===== src/rtl/stack_unit.sv =====
// -----------------------------------------------------------------------------
// stack_unit
//   Parametrised descending LIFO stack (stack pointer plus word storage) used
//   beside the register file in the single-cycle datapath. The control unit's
//   stack op field selects 1- or 2-word push/pop, or a direct SP load.
//   Full/empty status and sticky overflow/underflow/load-error flags are kept.
//
//   Empty stack has SP=DEPTH, full stack has SP=0; the top word is mem[SP].
//
// Parameters
//   DATA_W  width of one stack word
//   DEPTH   number of words (>=2, any value)
//   SP_W    derived width of SP and count, $clog2(DEPTH+1)
//
// Ports
//   clk        rising-edge clock
//   reset      asynchronous active-high reset
//   op         000 hold, 001 pop1, 010 pop2, 011 push1, 100 push2,
//              101 load SP, 11x hold
//   wdata0     first push word
//   wdata1     second push word (push2 only)
//   sp_load    new SP value for load
//   err_clr    synchronous clear of ovf/unf/ld_err
//   sp_out     current stack pointer (index of top word)
//   count      occupancy, DEPTH - SP
//   top0       word at mem[SP], 0 when empty
//   top1       word at mem[SP+1], 0 when fewer than two words
//   full       count == DEPTH
//   empty      count == 0
//   ovf        sticky: push rejected for lack of space
//   unf        sticky: pop rejected for lack of data
//   ld_err     sticky: load rejected because sp_load > DEPTH
//   max_count  high-water occupancy
//
// Configuration
//   STACK_WATERMARK_EN  when defined, max_count is a register tracking the
//                       highest occupancy reached (cleared only by reset);
//                       otherwise max_count is tied to 0.
// -----------------------------------------------------------------------------
module stack_unit #(
  parameter int DATA_W = 32,
  parameter int DEPTH  = 16,
  localparam int SP_W  = $clog2(DEPTH + 1)
) (
  input  logic              clk,
  input  logic              reset,
  input  logic [2:0]        op,
  input  logic [DATA_W-1:0] wdata0,
  input  logic [DATA_W-1:0] wdata1,
  input  logic [SP_W-1:0]   sp_load,
  input  logic              err_clr,
  output logic [SP_W-1:0]   sp_out,
  output logic [SP_W-1:0]   count,
  output logic [DATA_W-1:0] top0,
  output logic [DATA_W-1:0] top1,
  output logic              full,
  output logic              empty,
  output logic              ovf,
  output logic              unf,
  output logic              ld_err,
  output logic [SP_W-1:0]   max_count
);

  localparam int IDX_W = $clog2(DEPTH);

  localparam logic [2:0] OP_POP1  = 3'b001;
  localparam logic [2:0] OP_POP2  = 3'b010;
  localparam logic [2:0] OP_PUSH1 = 3'b011;
  localparam logic [2:0] OP_PUSH2 = 3'b100;
  localparam logic [2:0] OP_LOAD  = 3'b101;

  localparam logic [SP_W-1:0] DEPTH_S = SP_W'(DEPTH);
  localparam logic [SP_W:0]   DEPTH_E = (SP_W + 1)'(DEPTH);
  localparam logic [SP_W:0]   ONE_E   = (SP_W + 1)'(1);
  localparam logic [SP_W:0]   TWO_E   = (SP_W + 1)'(2);

  logic [DATA_W-1:0] mem [DEPTH];
  logic [SP_W-1:0]   sp;

  logic [SP_W:0]     sp_e;
  logic [SP_W:0]     sp_next_e;
  logic [SP_W-1:0]   sp_next;
  logic [SP_W-1:0]   count_next;
  logic              wr_one;
  logic              wr_two;
  logic              accepted;
  logic              ovf_set;
  logic              unf_set;
  logic              ld_set;
  logic [IDX_W-1:0]  idx_m1;
  logic [IDX_W-1:0]  idx_m2;

  // Decode the op and do the range checks one bit wider than SP so that
  // SP-2 on a near-full stack or SP+2 on a near-empty one cannot wrap.
  always_comb begin
    sp_e      = {1'b0, sp};
    sp_next_e = sp_e;
    wr_one    = 1'b0;
    wr_two    = 1'b0;
    accepted  = 1'b0;
    ovf_set   = 1'b0;
    unf_set   = 1'b0;
    ld_set    = 1'b0;
    case (op)
      OP_POP1: begin
        if (sp_e + ONE_E <= DEPTH_E) begin
          sp_next_e = sp_e + ONE_E;
          accepted  = 1'b1;
        end else begin
          unf_set = 1'b1;
        end
      end
      OP_POP2: begin
        if (sp_e + TWO_E <= DEPTH_E) begin
          sp_next_e = sp_e + TWO_E;
          accepted  = 1'b1;
        end else begin
          unf_set = 1'b1;
        end
      end
      OP_PUSH1: begin
        if (sp_e >= ONE_E) begin
          sp_next_e = sp_e - ONE_E;
          wr_one    = 1'b1;
          accepted  = 1'b1;
        end else begin
          ovf_set = 1'b1;
        end
      end
      OP_PUSH2: begin
        // All-or-nothing: a push2 with only one free slot writes nothing.
        if (sp_e >= TWO_E) begin
          sp_next_e = sp_e - TWO_E;
          wr_one    = 1'b1;
          wr_two    = 1'b1;
          accepted  = 1'b1;
        end else begin
          ovf_set = 1'b1;
        end
      end
      OP_LOAD: begin
        if ({1'b0, sp_load} <= DEPTH_E) begin
          sp_next_e = {1'b0, sp_load};
          accepted  = 1'b1;
        end else begin
          ld_set = 1'b1;
        end
      end
      default: ;
    endcase
  end

  assign sp_next    = sp_next_e[SP_W-1:0];
  assign count_next = DEPTH_S - sp_next;
  assign idx_m1     = IDX_W'(sp - SP_W'(1));
  assign idx_m2     = IDX_W'(sp - SP_W'(2));

  // Stack pointer, sticky flags and storage. Storage is deliberately left
  // out of the reset branch so it is plain RAM; an op presented while reset
  // is high therefore never writes it.
  always_ff @(posedge clk or posedge reset) begin
    if (reset) begin
      sp     <= DEPTH_S;
      ovf    <= 1'b0;
      unf    <= 1'b0;
      ld_err <= 1'b0;
    end else begin
      sp     <= sp_next;
      ovf    <= (ovf    & ~err_clr) | ovf_set;
      unf    <= (unf    & ~err_clr) | unf_set;
      ld_err <= (ld_err & ~err_clr) | ld_set;
      if (wr_one) mem[idx_m1] <= wdata0;
      if (wr_two) mem[idx_m2] <= wdata1;
    end
  end

`ifdef STACK_WATERMARK_EN
  // High-water mark of occupancy; a load is treated like any other change.
  always_ff @(posedge clk or posedge reset) begin
    if (reset) begin
      max_count <= '0;
    end else if (accepted && (count_next > max_count)) begin
      max_count <= count_next;
    end
  end
`else
  assign max_count = '0;
`endif

  assign sp_out = sp;
  assign count  = DEPTH_S - sp;
  assign full   = (sp == '0);
  assign empty  = (sp == DEPTH_S);

  // Guarded reads keep the index inside the storage even when SP=DEPTH.
  assign top0 = (count >= SP_W'(1)) ? mem[IDX_W'(sp)] : '0;
  assign top1 = (count >= SP_W'(2)) ? mem[IDX_W'(sp + SP_W'(1))] : '0;

endmodule


===== config.mk =====
export PLATFORM = ihp-sg13g2
export DESIGN_NAME = stack_unit
export DESIGN_NICKNAME = d
export VERILOG_FILES = /design/src/rtl/stack_unit.sv
export SDC_FILE = /design/constraint.sdc
export NUM_CORES = 1
export LEC_CHECK = 0
export BUFFER_PORTS_ARGS = -buffer_cell sg13g2_buf_2
export CAP_MARGIN = 30
export CORE_UTILIZATION = 35
export CTS_CLUSTER_SIZE = 6
export DETAILED_ROUTE_END_ITERATION = 16
export PLACE_DENSITY_LB_ADDON = 0.15
export SYNTH_ARGS = -nofsm -noshare
export SYNTH_HDL_FRONTEND = slang
export SYNTH_SLANG_ARGS = --single-unit

===== constraint.sdc =====
create_clock -name clk -period 2.2 [get_ports clk]
set_input_delay 0.11 -clock clk [delete_from_list [all_inputs] [get_ports clk]]
set_output_delay 0.11 -clock clk [all_outputs]
set_load 0.05 [all_outputs]

==> results of run 1 <==
==> Yosys cell counts <==
cell type	instances	share of area (%)
a21o_1	2	0.041
a21oi_1	603	8.8
a21oi_2	1	0.023
a221oi_1	114	2.7
a22oi_1	176	3.1
and2_1	115	1.7
and2_2	1	0.018
and3_1	1	0.020
and4_1	1	0.023
buf_1	157	1.8
buf_16	6	0.44
buf_2	145	2.1
buf_4	118	2.8
buf_8	56	2.1
dfrbpq_1	520	41
inv_1	39	0.34
inv_2	1	0.012
mux2_1	278	8.1
mux4_1	160	9.8
nand2_1	345	4.0
nand2_2	4	0.070
nand2b_1	40	0.58
nand3_1	32	0.47
nand3b_1	1	0.020
nand4_1	5	0.088
nor2_1	333	3.9
nor2_2	2	0.035
nor2b_1	115	1.7
nor2b_2	2	0.041
nor3_1	11	0.16
nor3_2	3	0.079
nor4_1	3	0.053
nor4_2	3	0.11
o21ai_1	239	3.5
or2_1	3	0.044
or3_1	1	0.020
or4_1	1	0.023
tiehi	1	0.012
tielo	1	0.012
xnor2_1	5	0.12
xor2_1	3	0.070
==> metrics by stage <==
step / setup TNS [ps] / utilization, % / area, um^2 / setup slack, ps / hold WS [ps]
final: 0 / 42.0 / 74100 / 76.3 / 59.1
after CTS: 0 / 41.6 / 73500 / 0.475 / 1.22
after global routing: -259 / 42.0 / 74100 / -48.1 / 4.92
after detailed placement: 0 / 37.8 / 66800 / 80.8 / 271
after global placement: 0 / 37.8 / 66800 / 102 / 269
after floorplan: 0 / - / 65900 / 310 / 192
==> worst reg2reg max path, delay by kind of cell, from the launching register on <==
family / cells / stage delay, ps
buffers and inverters: 6 / 1130
AOI/OAI and AO/OA: 2 / 190
and+or+nand+nor: 4 / 460
DFF: 1 / 230
==> flip-flops by register name (all words and copies together), names as in the netlist <==
name    count
mem       512
ld_err      1
ovf         1
sp_out      5
unf         1
==> cells by family (layout without fill, tap and decap cells) <==
logic type	Yosys count	count (layout)	synth area share, %
flops	520	520	41.0
compound gates	1135	1135	18.1
mux	438	438	17.9
xor+xnor	8	8	0.187
simple gates	1022	1022	13.1
buf+inv	522	1043	9.63
other cells	2	517	0.0234
==> path summary, 6_finish.rpt <==
path / startpoint / end / slack [ps] / cells past startpoint
max: sp_out[1] / mem[10][7] / 80 / 12
min: wdata0[0] / mem[10][0] / 60 / 3
max reg2reg: sp_out[1] / mem[10][7] / 80 / 12
min reg2reg: mem[1][13] / mem[1][13] / 280 / 2
max in group asynchronous: reset / ovf / 1800 / 3
min in group asynchronous: reset / sp_out[4] / 380 / 3
==> layer usage <==
layer | up-vias | part of all wire, % | GRT usage (%)
Metal1 | 15200 | - | -
Metal2 | 14600 | 47 | 25.1
Metal3 | 714 | 49 | 20.4
Metal4 | 14 | 3.3 | 0.217
Metal5 | - | 0.17 | 0.0650
==> power by group through the flow <==
stage | clock network [mW] | registers, mW | logic (mW)
6_report | 11.0 | 20.4 | 23.4
5_1_grt | 11.4 | 20.7 | 25.1
4_1_cts | 11.0 | 20.4 | 22.7
3_5_place_dp | 0 | 20.5 | 22.1
3_3_place_gp | 0 | 20.5 | 22.1
2_1_floorplan | 0 | 19.6 | 16.4
==> layout make-up <==
class / instances / area, um^2
Tie cell: 517 / 3750
Clock buffer: 113 / 5130
Inverter: 40 / 227
Sequential cell: 520 / 25500
Multi-Input combinational cell: 2603 / 30700
Fill cell: 10800 / 103000
Timing Repair Buffer: 889 / 8820
Clock inverter: 1 / 7.26
==> what timing repair did <==
action	4_1_cts	5_1_grt
hold buffers	74	2
hold endpoints to repair	158	2
pin swaps	7	24
setup buffers	4	12
setup endpoints to repair	64	76
resized for setup	89	100
==> run metrics, run 1 <==
CP arrival=2360 ps; sequential fraction of the synthesis area=41.0%; Tot Pwr=54.8 mW; Synth Area per Inst=17.0 um^2; minimum clock period=2120 ps; Post-DP HPWL=145 mm; DR WL Metal4=6.25 mm; Routed Antenna Nets=0; part of the cycle the worst path needs=96.5%; post-DR wirelength/cell=40.0 um; Worst slew margin=68.9%; GPL Wtd Cong=0.477; maximum vdd drop=22.7 mV; vias in the first global route=30400; vias per inst=6.51; Inst Count DP=4477; critical path buffer and inverter count=6; Fin. Hold Viols=0; total net switching power=18.1 mW; Via Count=30500; number of I/O pins=159; CP cell instances=buf_8 > buf_2 > nand2_2 > buf_1 > nor2_2 > nand2_1 > nor2_1 > buf_2 > buf_1 > a21oi_1 > a21oi_1 > dlygate4sd3_1; Hold Path Class=in2reg; Int Power=36.7 mW; Leak Pwr=6850 nW; max-fanout violation count=1; nets=4750; Root Buffer=buf_16; Overflow after GRT=0; Sw Share=33.0%; CTS tree=built; Comb power frac=42.7%; flip-flop and latch count after synthesis=520; CP Launch Type=flop; Setup Skew=12.1 ps; CP Data Required Time=2440 ps; first-pass GRT wire length=262 mm; share of layout cells above drive strength 1=11.6%; CTS buffer count=104; Final setup viols=0; failing checks=fanout limit; number of tapcells=0; CORE AREA=0.177 mm^2; RSZ-0062 raised after global routing=yes; commonest non-fill, non-tap cell in the layout=a21oi_1; Netlist Area Pre-Place=0.0621 mm^2; largest net degree at the start of global routing=17; clock share of power=20.1%; Fmax=0.471 GHz; initial antenna violation count=0; post-synthesis cell type count=41; Layout area overhead=19.3%; ANT cells=0; area of the die=0.208 mm^2; warning count from the yosys run=1; Final Non-Filler Cells=4683; IO buf count=153; die height=456 um; sequential power share=37.2%; CTS Buffer Depth=3; Starting Density=35.2%; Metal3 WL=91.9 mm; Clk Latency, worst-skew pair=360 ps; final WL=187 mm; Post-Synthesis Cells=3647; max-slew violation count=0; max incr delay on CP=370 ps; PD cells=739 mW/mm^2; DRT iter0 DRCs=1794; TritonRoute pass-1 iters=5; Max Cap Viol=0; slowest cell on the critical path=dlygate4sd3_1; Sink Count=520; CP Capture Type=flop; Crit path max-delay family=buffers and inverters; Die W=456 um; CP Max Fanout=8; GRT Total Usage=11.4%; H-tree depth=4; Worst-path clk slew=30 ps; most frequent cells in the layout=a21oi_1, dfrbpq_1, tiehi; Metal2 wire length=88.9 mm; status=finished, violations left; # DRC=0; Worst-Margin Slew=781 ps; Rows=111; Setup CP Type=reg2reg
Note: power is estimated with default switching activity, not from simulation.
==> inputs of run 2 (changes only) <==
- REMOVE_ABC_BUFFERS: unset -> 1
==> run 2 against run 1 <==
Against the previous run: the run still ends with fanout limit unresolved; setup slack worse by 30 ps; clock power about the same; routed wire length down 3.6%; hold slack better by 27 ps; largest cell class unchanged.
==> run metrics, run 2 (synthesis results as in run 1) <==
status=finished, violations left; failing checks=fanout limit; share of layout cells above drive strength 1=12.4% (+0.79 points); die height=456 um (unchanged); number of tapcells=0 (unchanged); Routed Antenna Nets=0 (unchanged); Tot Pwr=55.2 mW (+0.69%); RSZ-0062 raised after global routing=yes; Overflow after GRT=0 (unchanged); GRT Total Usage=11.0% (-0.35 points); Final setup viols=0 (unchanged); commonest non-fill, non-tap cell in the layout=a21oi_1; TritonRoute pass-1 iters=6 (+1); CTS buffer count=104 (unchanged); area of the die=0.208 mm^2 (unchanged); Reg with most FFs=mem; largest net degree at the start of global routing=17 (unchanged); Fin. Hold Viols=0 (unchanged); max-fanout violation count=1 (unchanged); Worst-Margin Slew=581 ps (-200 ps); CP Data Required Time=2430 ps (about the same); post-placement cell area=0.0672 mm^2 (+0.58%); sum of negative setup slack=0 ps (unchanged); first-pass GRT wire length=256 mm (-2.3%); nets=4751 (+0.021%); CP Max Fanout=8 (unchanged); IO buf count=153 (unchanged); vias per inst=6.33 (-2.7%); CTS tree=built; CP Launch Type=primary input; Die W=456 um (unchanged); CTS Buffer Depth=3 (unchanged); Via Count=29700 (-2.7%); Clk Latency, worst-skew pair=360 ps (about the same); Layout area overhead=20.5%; CP arrival=2390 ps (+30 ps); pre-CTS setup slack=152 ps (+71.3 ps); GPL Wtd Cong=0.474 (-0.82%); part of the cycle the worst path needs=97.9% (+1.4 points); Max Cap Viol=0 (unchanged); max FFs per register=512 (unchanged); most frequent cells in the layout=a21oi_1, dfrbpq_1, tiehi; Inst Count DP=4473 (-0.089%); Root Buffer=buf_16; H-tree depth=4 (unchanged); minimum clock period=2150 ps (+30.1 ps); CP Capture Type=flop; initial antenna violation count=0 (unchanged); Starting Density=35.2% (unchanged); Setup CP Type=in2reg; maximum vdd drop=20.6 mV (-9.4%); final worst slack=46.3 ps (-30.1 ps); Post-DP HPWL=139 mm (-4.1%); end-of-flow core utilization=42.4% (+0.43 points); vias in the first global route=30300 (-0.22%); Hold Path Class=in2reg; number of I/O pins=159 (unchanged); CORE AREA=0.177 mm^2 (unchanged); Setup Skew=16.8 ps (+4.71 ps); Final Non-Filler Cells=4685 (+0.043%); Final Cell Area=0.0749 mm^2 (+1.0%); post-DR wirelength/cell=38.5 um (-3.7%); Leak Pwr=6830 nW (-0.26%); PD cells=737 mW/mm^2 (-0.33%); Fmax=0.464 GHz (-1.4%); Fin Hold WS=85.6 ps (+26.5 ps); DRT iter0 DRCs=1640 (-8.6%); Sink Count=520 (unchanged); Worst-path clk slew=20 ps (about the same); Worst slew margin=76.8% (+8.0 points); # DRC=0 (unchanged); max-slew violation count=0 (unchanged); Rows=111 (unchanged); final WL=181 mm (-3.6%)
run 2: cell count changes in the layout (fill, tap and decap cells not counted), sizes merged:
cell,change
dlygate4sd3,+5
buf,-4
antennanp,+1
run 2: path summary, 6_finish.rpt:
| kind | from | to | slack [ps] | depth (start not counted) |
|---|---|---|---|---|
| max | op[2] | mem[10][4] | 50 | 11 |
| min | wdata0[10] | mem[4][10] | 90 | 3 |
| max reg2reg | sp_out[1] | mem[10][4] | 100 | 12 |
| min reg2reg | mem[1][5] | mem[1][5] | 280 | 2 |
| max in group asynchronous | reset | sp_out[1] | 1830 | 3 |
| min in group asynchronous | reset | sp_out[0] | 340 | 3 |
run 2: final cells by class:
cell class	instances	area [um^2]
antenna	1	5.44
clock buffer	113	5130
clock inverter	1	7.26
fill	10700	102000
inverter	40	223
multi-input combinational	2603	30700
sequential	520	25500
tie	517	3750
timing repair buffer	890	9570
run 2: per-layer routing:
layer / vias to the layer above / part of all wire, % / global-route usage, % / routed length (um)
Metal5: - / 0.19 / 0.0764 / 342
Metal4: 17 / 2.4 / 0.0736 / 4280
Metal3: 528 / 50 / 20.2 / 90800
Metal2: 14000 / 47 / 23.9 / 85100
Metal1: 15200 / - / - / -
run 2: repair_timing:
action | CTS | global route
hold endpoints to repair | 199 | 0
resized for setup | 84 | 130
hold buffers | 81 | 0
setup buffers | 1 | 16
pin swaps | 10 | 33
endpoints found under the setup margin | 63 | 76
run 2: critical path, cell delays in order:
cell           delay [ps]
dlygate4sd3_1         360
buf_2                 110
nand3b_1              280
o21ai_1               220
nand2_1               170
nor2_1                160
buf_2                 190
buf_2                 210
a21oi_1               110
a21oi_1                80
dlygate4sd3_1         370
run 2: where the power goes:
part	switching, mW	internal (mW)	total (mW)
Sequential	2.01	18.3	20.3
Clock	3.55	7.44	11.0
Combinational	12.4	11.5	23.9
Total	18.0	37.2	55.2
==> inputs of run 3 (changes only) <==
--- a/constraint.sdc
+++ b/constraint.sdc
@@ -3,2 +3,2 @@
 set_output_delay 0.11 -clock clk [all_outputs]
-set_load 0.05 [all_outputs]
+set_load 0.01 [all_outputs]
==> run 3 against run 2 <==
Against the previous run: the run ends with fanout limit, setup timing unresolved; combinational power shrank 15%; global-route usage grew 0.075 points; register-to-register slack about the same; hold slack better by 9.8 ps; cell count hardly changed; sequential share of layout area up 0.26 points; critical path depth up 1; critical path type unchanged; critical endpoint is now mem[4][0].
==> run metrics, run 3 (synthesis results as in run 1) <==
Worst-path clk slew=20 ps (about the same); die height=456 um (unchanged); minimum clock period=2220 ps (+63.9 ps); Max Cap Viol=0 (unchanged); largest net degree at the start of global routing=17 (unchanged); number of tapcells=0 (unchanged); IO buf count=153 (unchanged); vias per inst=6.42 (+1.4%); final worst slack=-17.6 ps (-63.9 ps); Layout area overhead=19.6%; Fmax=0.451 GHz (-2.9%); CP Capture Type=flop; number of I/O pins=159 (unchanged); Setup CP Type=in2reg; # DRC=0 (unchanged); max-slew violation count=0 (unchanged); CP Data Required Time=2440 ps (about the same); PD cells=697 mW/mm^2 (-5.4%); GRT Total Usage=11.1% (+0.075 points); Fin Hold WS=95.4 ps (+9.84 ps); Hold Path Origin=wdata0[10]; Rows=111 (unchanged); Tot Pwr=51.8 mW (-6.1%); final WL=182 mm (+0.52%); Worst-Margin Slew=580 ps (-0.832 ps); Hold EP=mem[4][10]; Starting Density=35.2% (unchanged); post-placement cell area=0.0670 mm^2 (-0.33%); TritonRoute pass-1 iters=5 (-1); CTS tree=built; status=finished, violations left; Root Buffer=buf_16; commonest non-fill, non-tap cell in the layout=a21oi_1; Clk Latency, worst-skew pair=360 ps (about the same); CP Launch Type=primary input; Final Cell Area=0.0743 mm^2 (-0.76%); Reg with most FFs=mem; CP Max Fanout=8 (unchanged); failing checks=fanout limit, setup timing; CORE AREA=0.177 mm^2 (unchanged); Overflow after GRT=0 (unchanged); maximum vdd drop=17.6 mV (-14%); Via Count=30100 (+1.4%); worst hold path depth=3 (unchanged); max FFs per register=512 (unchanged); CP arrival=2460 ps (+70 ps); setup slack, reg-to-reg=100 ps (about the same); H-tree depth=4 (unchanged); GPL Wtd Cong=0.470 (-0.84%); Hold Path Class=in2reg; most frequent cells in the layout=a21oi_1, dfrbpq_1, tiehi; first-pass GRT wire length=257 mm (+0.63%); reg2reg start=sp_out[0]; share of layout cells above drive strength 1=11.5% (-0.84 points); Routed Antenna Nets=0 (unchanged); initial antenna violation count=1 (+1); RR Endpoint=mem[4][0]; post-DR wirelength/cell=38.7 um (+0.49%); Post-DP HPWL=140 mm (+0.60%); ANT cells=0 (-1); CTS buffer count=104 (unchanged); FF-to-FF path depth=10 (-2); part of the cycle the worst path needs=101% (+2.9 points); RSZ-0062 raised after global routing=yes; Sink Count=520 (unchanged); area of the die=0.208 mm^2 (unchanged); Final setup viols=1 (+1); CTS Buffer Depth=3 (unchanged); DRT iter0 DRCs=1638 (-0.12%); Leak Pwr=6830 nW (about the same); Die W=456 um (unchanged); Worst slew margin=76.9% (about the same); vias in the first global route=30600 (+0.83%); max-fanout violation count=1 (unchanged); Fin. Hold Viols=0 (unchanged); nets=4753 (+0.042%); Setup Skew=15.6 ps (-1.21 ps)
==> run 3: changes by cell type in the layout (fill, tap and decap cells not counted), moves of 3 or more <==
cell	delta
buf_2	+21
buf_8	-9
buf_4	-42
mux2_2	-3
mux2_1	+3
buf_1	+36
buf_16	-4
==> run 3: how the worst max path moves through the flow <==
stage,start,end,slack [ps]
after floorplan,sp_out[0],mem[11][0],-8330
after global placement,sp_out[1],mem[14][19],100
after detailed placement,sp_out[1],mem[14][19],70
after CTS,sp_out[0],top1[3],-9
after global routing,sp_out[1],top1[2],-5
final,op[2],mem[4][0],-20
==> run 3: worst max-delay path, cell delays in order <==
cell and delay, ps:
dlygate4sd3_1 360, buf_2 110, buf_1 150, nand3b_1 180
buf_1 130, nand2b_1 120, o21ai_1 190, and2_2 330
buf_1 220, a21oi_1 110, a22oi_1 70, dlygate4sd3_1 380
==> run 3: final cells by class <==
type                            instances  area [um^2]
Clock inverter                          1         7.26
Clock buffer                          113         5130
Fill cell                           10900       102000
Inverter                               40          221
Multi-Input combinational cell       2603        30700
Sequential cell                       520        25500
Timing Repair Buffer                  892         9020
Tie cell                              517         3750
==> run 3: through the flow <==
stage | instances | TNS (ps) | util (%) | setup slack (ps)
5_1_grt | 4686 | -12.9 | 42.1 | -4.54
2_1_floorplan | 3680 | -3656430 | - | -8330
3_5_place_dp | 4470 | 0 | 37.9 | 69.9
4_1_cts | 4666 | -13.5 | 41.7 | -8.63
6_report | 4686 | -17.6 | 42.1 | -17.6
3_3_place_gp | 4470 | 0 | 37.9 | 98.9
==> run 3: power breakdown <==
part,switching [mW],internal [mW]
Combinational,9.73,10.7
Clock,3.54,7.44
Sequential,2.04,18.3
==> run 3: routing by layer <==
layer   GRT usage [%]  vias to the layer above  wire (um)
Metal1              -                    15200          -
Metal2           24.0                    14300      85600
Metal3           20.4                      639      91400
Metal4         0.0994                       21       4430
Metal5              0                        -        107
==> run 3: what timing repair did <==
item / in CTS / in global routing
hold buffers: 81 / 0
hold endpoints to repair: 180 / 0
endpoints found under the setup margin: 50 / 106
setup buffers: 1 / 20
pin swaps: 5 / 26
resized for setup: 56 / 98
